### src/rtl/addsub_seq.sv
`timescale 1ns/1ps
// ---------------------------------------------------------------------------
// addsub_seq
//
// Digit-serial two's-complement adder/subtractor. Computes x + y or x - y
// over WIDTH bits, DIGIT bits per clock, least-significant digit first.
// Subtraction is done as x + ~y + 1: the y operand is inverted when it is
// captured and the carry chain is seeded with 1.
//
// A result takes N = WIDTH/DIGIT cycles from accept to out_valid. The
// result registers (s, c_out, ovf, zero) only change when an operation
// completes, so the consumer may read them at leisure.
//
// Parameters
//   WIDTH      operand/result width in bits (>= 2)
//   DIGIT      bits processed per clock (divides WIDTH)
//
// Ports
//   clk        clock, all logic on the rising edge
//   rst_n      synchronous active-low reset
//   in_valid   operands on x/y/sub are valid
//   in_ready   block can accept operands (only while idle)
//   x, y       operands
//   sub        0 = x + y, 1 = x - y
//   out_valid  result registers hold a new, unconsumed result
//   out_ready  consumer takes the result
//   s          sum/difference modulo 2^WIDTH
//   c_out      carry out of the MSB (for subtract: 1 = no borrow)
//   ovf        signed overflow
//   zero       s == 0
// ---------------------------------------------------------------------------
module addsub_seq #(
    parameter int WIDTH = 16,
    parameter int DIGIT = 4
) (
    input  logic             clk,
    input  logic             rst_n,
    input  logic             in_valid,
    output logic             in_ready,
    input  logic [WIDTH-1:0] x,
    input  logic [WIDTH-1:0] y,
    input  logic             sub,
    output logic             out_valid,
    input  logic             out_ready,
    output logic [WIDTH-1:0] s,
    output logic             c_out,
    output logic             ovf,
    output logic             zero
);

    localparam int N     = (DIGIT > 0) ? (WIDTH / DIGIT) : 1;
    localparam int CNT_W = (N > 1) ? $clog2(N) : 1;
    localparam logic [CNT_W-1:0] LAST_DIGIT = CNT_W'(N - 1);

    if (WIDTH < 2 || DIGIT < 1 || DIGIT > WIDTH || (WIDTH % DIGIT) != 0) begin : g_bad_param
        $error("addsub_seq: illegal WIDTH=%0d / DIGIT=%0d combination", WIDTH, DIGIT);
    end

    typedef enum logic [1:0] {
        IDLE,
        RUN,
        DONE
    } state_t;

    state_t state;
    state_t state_next;

    // Working registers. x_work and y_work shift right by one digit per RUN
    // cycle so the current digit is always in the low DIGIT bits; y_work is
    // already inverted for subtraction.
    logic [WIDTH-1:0] x_work;
    logic [WIDTH-1:0] y_work;
    logic [WIDTH-1:0] sum_work;
    logic             carry;
    logic [CNT_W-1:0] digit_cnt;

    logic [DIGIT-1:0] digit_x;
    logic [DIGIT-1:0] digit_y;
    logic [DIGIT-1:0] digit_sum;
    logic             digit_carry;
    logic [WIDTH-1:0] sum_next;
    logic             msb_carry_in;
    logic             last_digit;

    // State register.
    always_ff @(posedge clk) begin
        if (!rst_n) begin
            state <= IDLE;
        end else begin
            state <= state_next;
        end
    end

    // Next-state and handshake decode. in_ready/out_valid depend only on
    // registered state, never on in_valid/out_ready.
    always_comb begin
        state_next = state;
        in_ready   = 1'b0;
        out_valid  = 1'b0;
        case (state)
            IDLE: begin
                in_ready = 1'b1;
                if (in_valid) begin
                    state_next = RUN;
                end
            end
            RUN: begin
                if (last_digit) begin
                    state_next = DONE;
                end
            end
            DONE: begin
                out_valid = 1'b1;
                if (out_ready) begin
                    state_next = IDLE;
                end
            end
            default: begin
                state_next = IDLE;
            end
        endcase
    end

    // One digit of the addition. The new sum digit enters at the top of the
    // working sum, which shifts right, so after N digits the whole result is
    // in place. The carry into the operand MSB is recovered from that bit's
    // inputs and sum (a ^ b ^ cin = s), which avoids a DIGIT==1 special case.
    always_comb begin
        last_digit   = (digit_cnt == LAST_DIGIT);
        digit_x      = x_work[DIGIT-1:0];
        digit_y      = y_work[DIGIT-1:0];
        {digit_carry, digit_sum} = {1'b0, digit_x} + {1'b0, digit_y} + (DIGIT + 1)'(carry);
        sum_next     = WIDTH'({digit_sum, sum_work} >> DIGIT);
        msb_carry_in = digit_x[DIGIT-1] ^ digit_y[DIGIT-1] ^ digit_sum[DIGIT-1];
    end

    // Datapath: operand capture in IDLE, digit stepping in RUN, result load
    // on the final digit. Result registers are untouched otherwise.
    always_ff @(posedge clk) begin
        if (!rst_n) begin
            x_work    <= '0;
            y_work    <= '0;
            sum_work  <= '0;
            carry     <= 1'b0;
            digit_cnt <= '0;
            s         <= '0;
            c_out     <= 1'b0;
            ovf       <= 1'b0;
            zero      <= 1'b0;
        end else begin
            case (state)
                IDLE: begin
                    if (in_valid) begin
                        x_work    <= x;
                        y_work    <= y ^ {WIDTH{sub}};
                        sum_work  <= '0;
                        carry     <= sub;
                        digit_cnt <= '0;
                    end
                end
                RUN: begin
                    x_work    <= x_work >> DIGIT;
                    y_work    <= y_work >> DIGIT;
                    sum_work  <= sum_next;
                    carry     <= digit_carry;
                    digit_cnt <= digit_cnt + 1'b1;
                    if (last_digit) begin
                        s     <= sum_next;
                        c_out <= digit_carry;
                        ovf   <= msb_carry_in ^ digit_carry;
                        zero  <= (sum_next == '0);
                    end
                end
                default: begin
                end
            endcase
        end
    end

endmodule

### config.mk
export PLATFORM = asap7
export DESIGN_NAME = addsub_seq
export DESIGN_NICKNAME = d
export VERILOG_FILES = /design/src/rtl/addsub_seq.sv
export SDC_FILE = /design/constraint.sdc
export NUM_CORES = 1
export LEC_CHECK = 0
export BUFFER_PORTS_ARGS = -buffer_cell BUFx4_ASAP7_75t_R
export CAP_MARGIN = 5
export CORE_MARGIN = 1
export CORE_UTILIZATION = 52
export CORNER = TC
export DETAILED_ROUTE_END_ITERATION = 6
export PLACE_DENSITY = 0.78
export SYNTH_ARGS = -nofsm -noshare
export SYNTH_HDL_FRONTEND = slang
export SYNTH_SLANG_ARGS = --single-unit
### constraint.sdc
# times in ps, capacitances in fF
create_clock -name clk -period 370 [get_ports clk]
set_clock_uncertainty 10 [all_clocks]
set_input_delay 111 -clock clk [delete_from_list [all_inputs] [get_ports clk]]
set_output_delay 111 -clock clk [all_outputs]
set_load 2 [all_outputs]
Word-level counts from Yosys, hierarchy flattened
Cells that the tools add are included.

Register bits after elaboration: 72. Input port bits: 37. Output and inout port bits: 21. Logic and storage cells: 45.

Add/sub/neg operators: 3. Eq/ne operators: 6. Multiplexer cells: 16. Bitwise operators: 4. Reductions and logical operators: 6.

Operators with widths (count): $pmux W16 S2 (3); $mux W16 (3); $logic_not A16 Y1 (1); $xor A16 B16 Y16 (1); $mux W2 (4); $ne A2 B2 Y1 const B (3); $pmux W2 S3 (1); $add A4 B4 Y5 (1); $add A5 B1 Y5 (1); $eq A2 B2 Y1 const B (2); $pmux W2 S2 (1); $reduce_and A2 Y1 (2); $mux W1 (3); $reduce_and A3 Y1 (1); $xor A1 B1 Y1 (3); $add A2 B1 Y2 const B (1); $eq A2 B1 Y1 const B (1); $logic_not A2 Y1 (1); $pmux W1 S2 (1); $reduce_bool A2 Y1 (1).

Longest topological paths before layout
Gate-level depths: netlist (run 1).

Depth after elaboration: 4. Depth in mapped cells: 10. Depth with buffers taken out: 10.

Worst setup path before layout (run 1)
OpenSTA, ideal clock, no wires.

Path kind: reg2reg. From: register y_work[0]. To: register zero. Setup time: 17.8 ps. Arrival: 343.8 ps. Required time: 342.2 ps. Path slack: -1.7 ps. Stages on the path, launching flop included: 10. Path buffers: 0. Period minus slack after synthesis: 371.7 ps. Cells stage by stage: DFFHQNx1 -> FAx1 -> INVx1 -> MAJx2 -> MAJx2 -> INVx1 -> FAx1 -> AND4x1 -> AND4x1 -> OA21x2.

Longest elaborated chain between the ends: 3.

Ends and longest elaborated chain: start: declaration (RTL line 72) `logic [WIDTH-1:0] y_work;`; start signal: assignment (RTL line 155) `y_work <= y ^ {WIDTH{sub}};`; start signal: assignment (RTL line 163) `y_work <= y_work >> DIGIT;`; $add A4 B4 Y5 (RTL line 132) `{digit_carry, digit_sum} = {1'b0, digit_x} + {1'b0, digit_y} + (DIGIT + 1)'(carry);`; $add A5 B1 Y5 (RTL line 132); $logic_not A16 Y1 (RTL line 171) `zero <= (sum_next == '0);`; end signal: assignment (RTL line 171); end: declaration (RTL line 48) `output logic zero`.

No other way between the ends. A chain may end at the register's enable or synchronous reset.

Worst setup path after layout (run 1)
From: register x_work[0]. To: register ovf.

Longest elaborated chain between the ends: 4.

Ends and longest elaborated chain: start: declaration (RTL line 71) `logic [WIDTH-1:0] x_work;`; start signal: assignment (RTL line 162) `x_work <= x_work >> DIGIT;`; $add A4 B4 Y5 (*) (RTL line 132); $add A5 B1 Y5 (*) (RTL line 132); $xor A1 B1 Y1 (RTL line 134) `msb_carry_in = digit_x[DIGIT-1] ^ digit_y[DIGIT-1] ^ digit_sum[DIGIT-1];`; $xor A1 B1 Y1 (*) (RTL line 170) `ovf <= msb_carry_in ^ digit_carry;`; end signal: assignment (RTL line 170); end: declaration (RTL line 47) `output logic ovf,`.

Mark *: on every way between the ends. The rest lies on a longest branch, timed or not.

==> reports/qor.csv, run 1 <==
stage,metric,value,unit
outcome,status,finished clean,
clocking,total CTS buffers,9,
timing,minimum clock period,358,ps
worst_setup_path,top fanout value on the critical path,4,
synthesis,Synth Net Count,376,
die,Core Footprint,90.3,um^2
timing,WHS,47.3,ps
finish,"most common cell after layout, fill and taps aside",DFFHQNx1,
clocking,clock buffer depth,2,
clocking,clk slew on worst S/H paths,33,ps
synthesis,register area share after synthesis,0.415,
die,Row Count,35,
worst_setup_path,Crit path arrival time,406,ps
worst_setup_path,"CP delay by family, top",adder cells,
worst_setup_path,Worst EP required,418,ps
clocking,CTS tree,built,
route,drt wl/cell,1.78,um
clocking,number of hold buffers added after CTS,0,
pwr,Internal,0.000327,W
pwr,Reg power frac,0.535,
timing,Final Cycle Share,0.969,
pwr,worst vdd ir,2070,uV
pwr,part of the power in combinational logic,0.194,
timing,max-slew violations,0,
clocking,Clock Latency Late Sink,63,ps
run,Max Cap Viol,0,
die,Ports,58,
global_routing,GRT overflow,0,
worst_setup_path,type of the worst setup path,flip-flop to flip-flop,
die,Chip Width,11.6,um
timing,worst-margin pin slew,122,ps
placed_design,Area after DPL,54.4,um^2
placed_design,dpl hpwl,594,um
route,Routed WL,821,um
timing,fmax,2790,MHz
placed_design,Port Buffers,57,
die,Die Height,11.6,um
finish,design area,55.8,um^2
timing,Final WS setup,11.6,ps
synthesis,Synth Area per Inst,0.142,um^2
route,DR vias/cell,6.81,
clocking,clock root buffer,BUFx2,
global_routing,most used routing layer,M2,
worst_setup_path,"slowest stage delay, CP",67,ps
timing,slew margin rel.,0.618,
synthesis,#FFs+latches synth,68,
worst_setup_path,slowest cell on the critical path,DFFHQNx1,
pwr,PD cells,8040,mW/mm^2
placed_design,placed insts,445,
min_path,HP Class,flip-flop to flip-flop,
global_routing,largest net degree at the start of global routing,34,
pwr,Static Leak,51.2,nW
route,# DRC,0,
global_routing,grt M3 use,0.147,
synthesis,post-synth cell types,30,
worst_setup_path,worst path cell trace,FAx1 -> INVx1 -> MAJx2 -> MAJx2 -> INVx2 -> FAx1 -> INVx1 -> OA211x2 -> OA211x2 -> OR3x2,
synthesis,"Async S/R FF share, synth",0,
global_routing,M2 usage,0.175,
worst_setup_path,crit path launch type,flip-flop,
die,initial core utilization,0.530,
placed_design,dpl ws,13.2,ps
die,die area,134,um^2
finish,most frequent cells in the layout,"67 x DFFHQNx1, 57 x BUFx4, 34 x INVx1, 34 x OA211x2, 24 x AND2x2",
pwr,Sw Share,0.273,
clocking,Max H-tree Level,3,
finish,# diodes,0,
global_routing,first-pass GRT wire length,1390,um
finish,nets,428,
worst_setup_path,CP Buf/Inv Count,3,
synthesis,main flop type after synthesis,DFFHQNx1,
finish,Synth-to-Final Area Change,16.7,%
timing,Setup TNS,0,ps
clocking,clk sinks,68,
timing,RSZ-0062 raised after global routing,false,
timing,Final Hold Viols,0,
placed_design,GP Congestion,0.553,
synthesis,Synth warnings,1,
global_routing,vias in the first global route,3059,
route,initial DRC count,129,
route,Via Count,3148,
pwr,clock share of power,0.271,
route,DRT Pass-1 Iters,4,
timing,Final Setup Violations,0,
route,Routed Antenna Nets,0,
global_routing,M4 Resource Use GR,0.0291,
synthesis,area of the mapped netlist,47.8,um^2
finish,layout cell share with drive strength beyond 1,0.474,
worst_setup_path,CP endpoint kind,flip-flop,
synthesis,Cells after Synth,336,
pwr,Psw,0.000122,W
finish,fill count,448,
finish,Final Instance Count excl. Fillers,462,
global_routing,Overall Global Routing Usage,0.0782,
-- cell usage after synthesis (all sizes together), types with 12 or more instances --
cell type  instances  area, um^2
NOR2              15        1.31
OA211             34        3.97
XNOR2             15        2.41
BUF               28        2.32
AND2              25        2.25
DFFHQN            68        19.8
OAI22             14        2.04
OA222             12        2.10
INV               35        1.53
NAND2             22        1.98
-- worst register-to-register path: cells and delay by family (launching register included) --
kind	cells	stage delay [ps]
fa+ha+maj	4	114
compound gates	2	78
flops	1	67
buf+inv	3	52
simple gates	1	34
-- power groups by stage --
| stage | Combinational, W | Sequential (W) | Clock [W] |
|---|---|---|---|
| 2_1_floorplan | 0.0000702 | 0.000248 | 0 |
| 4_1_cts | 0.0000864 | 0.000240 | 0.000122 |
| 5_1_grt | 0.0000908 | 0.000241 | 0.000130 |
| 3_5_place_dp | 0.0000861 | 0.000250 | 0 |
| 6_report | 0.0000872 | 0.000240 | 0.000122 |
| 3_3_place_gp | 0.0000855 | 0.000249 | 0 |
-- final timing paths --
| path | endpoint | cells after the start | slack (ps) | startpoint |
|---|---|---|---|---|
| worst max-delay path | ovf | 10 | 12 | x_work[0] |
| worst min-delay path | x_work[6] | 1 | 47 | x_work[6] |
| worst max register to register | ovf | 10 | 12 | x_work[0] |
| worst min register to register | x_work[6] | 1 | 47 | x_work[6] |
-- area by class of cell --
| type | instances | area, um^2 | share of cell area |
|---|---|---|---|
| tap | 70 | 2.04 | 0.0366 |
| clock buffer | 14 | 1.20 | 0.0214 |
| clock inverter | 1 | 0.0729 | 0.00131 |
| sequential | 68 | 19.8 | 0.355 |
| multi-input combinational | 205 | 24.2 | 0.433 |
| timing repair buffer | 69 | 6.98 | 0.125 |
| inverter | 35 | 1.55 | 0.0277 |
-- metrics by stage --
step | util | power [W]
5_1_grt | 0.618 | 0.000461
3_3_place_gp | 0.602 | 0.000335
2_1_floorplan | - | 0.000318
6_report | 0.618 | 0.000449
3_5_place_dp | 0.602 | 0.000336
4_1_cts | 0.616 | 0.000449
-- per-layer routing --
metal  vias to the layer above  routed length [um]
M4                          37                  74
M5                           0                  36
M1                        1274                   -
M2                        1654                 326
M6                           0                   0
M7                           -                   0
M3                         183                 384
-- flip-flops by register name (all words and copies together) (netlist names) --
register,cells
carry,1
state,2
s,16
digit_cnt,2
c_out,1
zero,1
ovf,1
sum_work,12
y_work,16
x_work,16
-- cell families (layout without fill, tap and decap cells) --
family | after synthesis | after routing | share of synthesized area
AND/OR/NAND/NOR | 84 | 84 | 0.162
buffers and inverters | 63 | 119 | 0.0805
flip-flops | 68 | 68 | 0.415
AO/OA/AOI/OAI | 98 | 98 | 0.265
XOR/XNOR | 18 | 18 | 0.0603
adder cells (fa/ha/maj) | 5 | 5 | 0.0183
-- what timing repair did --
item / CTS / global route
pin swaps: 0 / 0
setup buffers: 0 / 2
endpoints found under the setup margin: 1 / 1
gates resized for setup: 1 / 0
No activity file was read; power rests on OpenSTA's default activity.
==> inputs of run 2 (changes only) <==
--- a/config.mk
+++ b/config.mk
@@ -5,13 +5,15 @@
 export SDC_FILE = /design/constraint.sdc
 export NUM_CORES = 1
 export LEC_CHECK = 0
+export ABC_CLOCK_PERIOD_IN_PS = 370
 export BUFFER_PORTS_ARGS = -buffer_cell BUFx4_ASAP7_75t_R
 export CAP_MARGIN = 5
 export CORE_MARGIN = 1
 export CORE_UTILIZATION = 52
 export CORNER = TC
 export DETAILED_ROUTE_END_ITERATION = 6
-export PLACE_DENSITY = 0.78
+export PLACE_DENSITY_LB_ADDON = 0.08
+export REMOVE_ABC_BUFFERS = 1
 export SYNTH_ARGS = -nofsm -noshare
 export SYNTH_HDL_FRONTEND = slang
 export SYNTH_SLANG_ARGS = --single-unit
==> reports/qor.csv, run 2 (synthesis results as in run 1) <==
stage,metric,value,unit,change
global_routing,largest net degree at the start of global routing,34,,unchanged
finish,"most common cell after layout, fill and taps aside",DFFHQNx1,,
worst_setup_path,"slowest stage delay, CP",68,ps,about the same
clocking,Clock Latency Late Sink,63,ps,about the same
die,die area,134,um^2,unchanged
clocking,clock buffer depth,2,,unchanged
timing,Final Setup Violations,0,,unchanged
route,drt wl/cell,1.77,um,-0.49%
worst_setup_path,top fanout value on the critical path,4,,unchanged
placed_design,GP Congestion,0.538,,-2.6%
worst_setup_path,crit path launch type,flip-flop,,
route,DRT Pass-1 Iters,3,,-1
die,Row Count,35,,unchanged
die,Chip Width,11.6,um,unchanged
min_path,Worst Hold Depth,1,,unchanged
finish,area of the multi-input gates,24.2,um^2,unchanged
placed_design,Port Buffers,57,,unchanged
global_routing,Overall Global Routing Usage,0.0780,,-0.000257
finish,Largest regs,"s x16, x_work x16, y_work x16",,
timing,WHS,46.5,ps,-0.793 ps
clocking,clk slew on worst S/H paths,33,ps,about the same
min_path,HP Class,flip-flop to flip-flop,,
route,DR vias/cell,6.85,,+0.60%
route,Routed WL,817,um,-0.49%
pwr,Static Leak,52.4,nW,+2.4%
placed_design,dpl ws,11.1,ps,-2.15 ps
timing,Final Hold Viols,0,,unchanged
finish,nets,427,,-0.23%
clocking,clk sinks,68,,unchanged
timing,RSZ-0062 raised after global routing,false,,
route,# DRC,0,,unchanged
die,Core Footprint,90.3,um^2,unchanged
route,wl on M2,335,um,+2.8%
die,Ports,58,,unchanged
finish,layout cell share with drive strength beyond 1,0.474,,unchanged
timing,Final WS setup,15.4,ps,+3.83 ps
route,Routed Antenna Nets,0,,unchanged
timing,max-slew violations,0,,unchanged
global_routing,first-pass GRT wire length,1390,um,about the same
finish,design area,56.6,um^2,+1.3%
finish,storage element area,19.8,um^2,unchanged
clocking,Max H-tree Level,3,,unchanged
die,initial core utilization,0.530,,unchanged
clocking,total CTS buffers,9,,unchanged
finish,fill count,503,,+12%
route,initial DRC count,99,,-23%
worst_setup_path,CP endpoint kind,flip-flop,,
timing,slew margin rel.,0.565,,-0.0530
timing,fmax,2820,MHz,+1.1%
run,Max Cap Viol,0,,unchanged
placed_design,dpl hpwl,572,um,-3.6%
timing,minimum clock period,355,ps,-3.83 ps
route,DR WL M3,387,um,+0.78%
pwr,PD cells,8980,mW/mm^2,+12%
global_routing,GRT overflow,0,,unchanged
die,Die Height,11.6,um,unchanged
pwr,worst vdd ir,2550,uV,+23%
worst_setup_path,Crit path arrival time,406,ps,about the same
finish,Synth-to-Final Area Change,18.3,%,
finish,most frequent cells in the layout,"67 x DFFHQNx1, 57 x BUFx4, 34 x INVx1, 34 x OA211x2, 24 x AND2x2",,
route,Via Count,3167,,+0.60%
clocking,clock root buffer,BUFx2,,
timing,worst-margin pin slew,139,ps,+17.0 ps
worst_setup_path,Worst EP required,421,ps,+3 ps
worst_setup_path,worst path cell trace,FAx1 -> INVx1 -> MAJx2 -> MAJx2 -> INVx2 -> FAx1 -> INVx1 -> OA211x2 -> OA211x2 -> OR3x2,,
outcome,status,finished clean,,
worst_setup_path,type of the worst setup path,flip-flop to flip-flop,,
worst_setup_path,R2R cell count,10,,unchanged
route,M4 Wirelength,58,um,-22%
clocking,CTS tree,built,,
route,top routing layer used,M5,,
pwr,Tot Pwr,0.000508,W,+13%
worst_setup_path,slowest cell on the critical path,DFFHQNx1,,
timing,Final Cycle Share,0.958,,-0.0103
global_routing,vias in the first global route,3156,,+3.2%
placed_design,Area after DPL,54.3,um^2,-0.19%
finish,# diodes,0,,unchanged
-- run 2: report_power, final --
group	switching [W]	internal (W)
combinational	0.0000404	0.0000467
clock	0.0000781	0.000103
sequential	0.00000925	0.000230
total	0.000128	0.000380
-- run 2: layout make-up --
cell class,count,area share
well taps,70,0.0361
clock buffers,16,0.0371
multi-input cells,205,0.427
repair buffers,68,0.122
flip-flops and latches,68,0.351
inverters,35,0.0273
-- run 2: worst paths after layout --
kind	startpoint	to	slack, ps
setup reg to reg	x_work[0]	ovf	15
hold / removal	x_work[7]	x_work[7]	47
hold reg to reg	x_work[7]	x_work[7]	47
setup / recovery	x_work[0]	ovf	15
-- run 2: critical path: cells and delay by family (launching register included) --
kind	cells	cell delay (ps)
AOI/OAI and AO/OA	2	77
adders and majority gates	4	109
buffers and inverters	3	55
DFF	1	68
and+or+nand+nor	1	34
-- run 2: through the flow --
stage,cells,util,TNS (ps)
2_1_floorplan,308,-,-1.96
3_3_place_gp,444,0.601,0
3_5_place_dp,444,0.601,0
4_1_cts,460,0.624,0
5_1_grt,462,0.626,0
6_report,462,0.626,0
-- run 2: layer usage --
layer | vias up | GRT usage
M6 | 0 | 0
M5 | 0 | 0.0323
M7 | - | 0
M2 | 1722 | 0.166
M4 | 38 | 0.0321
M1 | 1273 | -
M3 | 134 | 0.152
-- run 2: repair_timing --
item	CTS	global route
setup buffers	0	2
hold buffers	0	0
setup endpoints to repair	0	2
resized for setup	0	2
==> inputs of run 3 (changes only) <==
==> constraint.sdc (replaced) <==
# times in ps, capacitances in fF
create_clock -name clk -period 370 [get_ports clk]
set_clock_uncertainty 10 [all_clocks]
set_input_delay 74 -clock clk [delete_from_list [all_inputs] [get_ports clk]]
set_output_delay 74 -clock clk [all_outputs]
set_load 2 [all_outputs]
==> reports/qor.csv, run 3 (synthesis results as in run 1) <==
stage,metric,value,unit,change
clocking,clock buffer depth,2,,unchanged
global_routing,GRT overflow,0,,unchanged
timing,Final WS setup,15.6,ps,+0.130 ps
die,Chip Width,11.6,um,unchanged
clocking,Post-CTS Resized,0,,unchanged
timing,slew margin rel.,0.481,,-0.0838
timing,Final Hold Viols,0,,unchanged
clocking,Max H-tree Level,3,,unchanged
pwr,Tot Pwr,0.000472,W,-7.1%
finish,most frequent cells in the layout,"68 x DFFHQNx1, 57 x BUFx4, 35 x INVx1",,
placed_design,GP Congestion,0.541,,+0.39%
pwr,worst vdd ir,3060,uV,+20%
worst_setup_path,CP endpoint kind,flip-flop,,
run,Max Cap Viol,0,,unchanged
worst_setup_path,type of the worst setup path,flip-flop to flip-flop,,
route,# DRC,0,,unchanged
timing,Final Setup Violations,0,,unchanged
finish,fill count,467,,-7.2%
route,DR WL M3,376,um,-2.8%
worst_setup_path,worst path cell trace,FAx1 -> INVx1 -> MAJx2 -> MAJx2 -> INVx1 -> FAx1 -> AND4x1 -> AND4x1 -> OA21x2,,
global_routing,vias in the first global route,3022,,-4.2%
die,initial core utilization,0.530,,unchanged
clocking,CTS tree,built,,
die,Ports,58,,unchanged
die,Row Count,35,,unchanged
route,M4 Wirelength,62,um,+6.9%
finish,final core occ,0.619,,-0.00726
pwr,Static Leak,51.4,nW,-2.0%
route,initial DRC count,96,,-3.0%
timing,max-slew violations,0,,unchanged
placed_design,dpl hpwl,559,um,-2.3%
worst_setup_path,Crit path arrival time,395,ps,-11 ps
finish,Largest regs,"s x16, x_work x16, y_work x16",,
global_routing,first-pass GRT wire length,1340,um,-3.5%
worst_setup_path,Worst EP required,410,ps,-11 ps
clocking,total CTS buffers,9,,unchanged
worst_setup_path,top fanout value on the critical path,3,,-1
worst_setup_path,slowest cell on the critical path,DFFHQNx1,,
clocking,clk sinks,68,,unchanged
global_routing,Overall Global Routing Usage,0.0758,,-0.00212
die,die area,134,um^2,unchanged
route,wl on M2,315,um,-6.0%
route,Routed WL,792,um,-3.1%
die,Die Height,11.6,um,unchanged
die,Core Footprint,90.3,um^2,unchanged
global_routing,largest net degree at the start of global routing,50,,+47%
clocking,Post-CTS Setup Bufs,0,,unchanged
clocking,clock root buffer,BUFx2,,
min_path,HP Class,input port to flip-flop,,
finish,"most common cell after layout, fill and taps aside",DFFHQNx1,,
clocking,number of hold buffers added after CTS,0,,unchanged
outcome,status,finished clean,,
finish,layout cell share with drive strength beyond 1,0.465,,-0.00919
route,Routed Antenna Nets,0,,unchanged
route,DR vias/cell,6.79,,-0.97%
route,drt wl/cell,1.73,um,-2.4%
worst_setup_path,crit path launch type,flip-flop,,
timing,worst-margin pin slew,166,ps,+26.8 ps
placed_design,Port Buffers,57,,unchanged
timing,RSZ-0062 raised after global routing,false,,
clocking,clk slew on worst S/H paths,34,ps,about the same
timing,Final Cycle Share,0.958,,about the same
placed_design,dpl ws,13.3,ps,+2.24 ps
finish,nets,426,,-0.23%
timing,minimum clock period,354,ps,-0.130 ps
pwr,PD cells,8450,mW/mm^2,-6.0%
finish,Synth-to-Final Area Change,16.9,%,
worst_setup_path,"slowest stage delay, CP",65,ps,-3 ps
finish,# diodes,0,,unchanged
route,Via Count,3116,,-1.6%
timing,fmax,2820,MHz,about the same
clocking,Clock Latency Late Sink,63,ps,about the same
route,DRT Pass-1 Iters,4,,+1
==> run 3: changes by cell type in the layout (fill, tap and decap cells not counted) <==
cell / before / now
BUFx2: 10 / 11
INVx1: 34 / 35
INVx2: 1 / 0
BUFx3: 9 / 8
DFFHQNx1: 67 / 68
BUFx10: 4 / 1
DFFHQNx2: 1 / 0
==> run 3: cell type report <==
| type | count | area (um^2) | share of cell area |
|---|---|---|---|
| Sequential cell | 68 | 19.8 | 0.355 |
| Inverter | 35 | 1.53 | 0.0274 |
| Clock buffer | 14 | 1.56 | 0.0279 |
| Multi-Input combinational cell | 205 | 24.2 | 0.432 |
| Timing Repair Buffer | 67 | 6.81 | 0.122 |
| Tap cell | 70 | 2.04 | 0.0365 |
==> run 3: layer usage <==
layer / GRT usage / up-vias / part of all wire
M1: - / 1269 / -
M2: 0.166 / 1670 / 0.40
M3: 0.145 / 140 / 0.47
M4: 0.0300 / 37 / 0.078
M5: 0.0320 / 0 / 0.047
M6: 0 / 0 / 0
M7: 0 / - / 0
==> run 3: stage by stage <==
| stage | std cells | setup TNS (ps) | instance area [um^2] | hold WS, ps |
|---|---|---|---|---|
| after global routing | 459 | 0 | 55.9 | 24.4 |
| after detailed placement | 445 | 0 | 54.4 | 47.2 |
| after CTS | 459 | 0 | 55.9 | 27.5 |
| after floorplan | 308 | -1.96 | 45.5 | 45.4 |
| final | 459 | 0 | 55.9 | 28.6 |
| after global placement | 445 | 0 | 54.4 | 47.1 |
==> run 3: power breakdown <==
part	internal, W	total, W	switching, W	leakage, nW
combinational	0.0000464	0.0000865	0.0000401	34.3
clock	0.0000725	0.000146	0.0000739	1.91
sequential	0.000230	0.000240	0.00000919	15.1
total	0.000349	0.000472	0.000123	51.4
==> run 3: worst max-delay path, delay by kind of cell (launching register included) <==
kind / cells / cell delay (ps)
adder cells (fa/ha/maj): 4 / 146
buffers and inverters: 2 / 35
AO/OA/AOI/OAI: 1 / 21
AND/OR/NAND/NOR: 2 / 67
flip-flops: 1 / 65
==> run 3: worst paths after layout <==
check,startpoint,endpoint,slack (ps),depth (start not counted)
worst max-delay path,y_work[0],zero,16,9
worst max register to register,y_work[0],zero,16,9
worst min-delay path,out_ready,state[1],29,3
worst min register to register,x_work[7],x_work[7],47,1
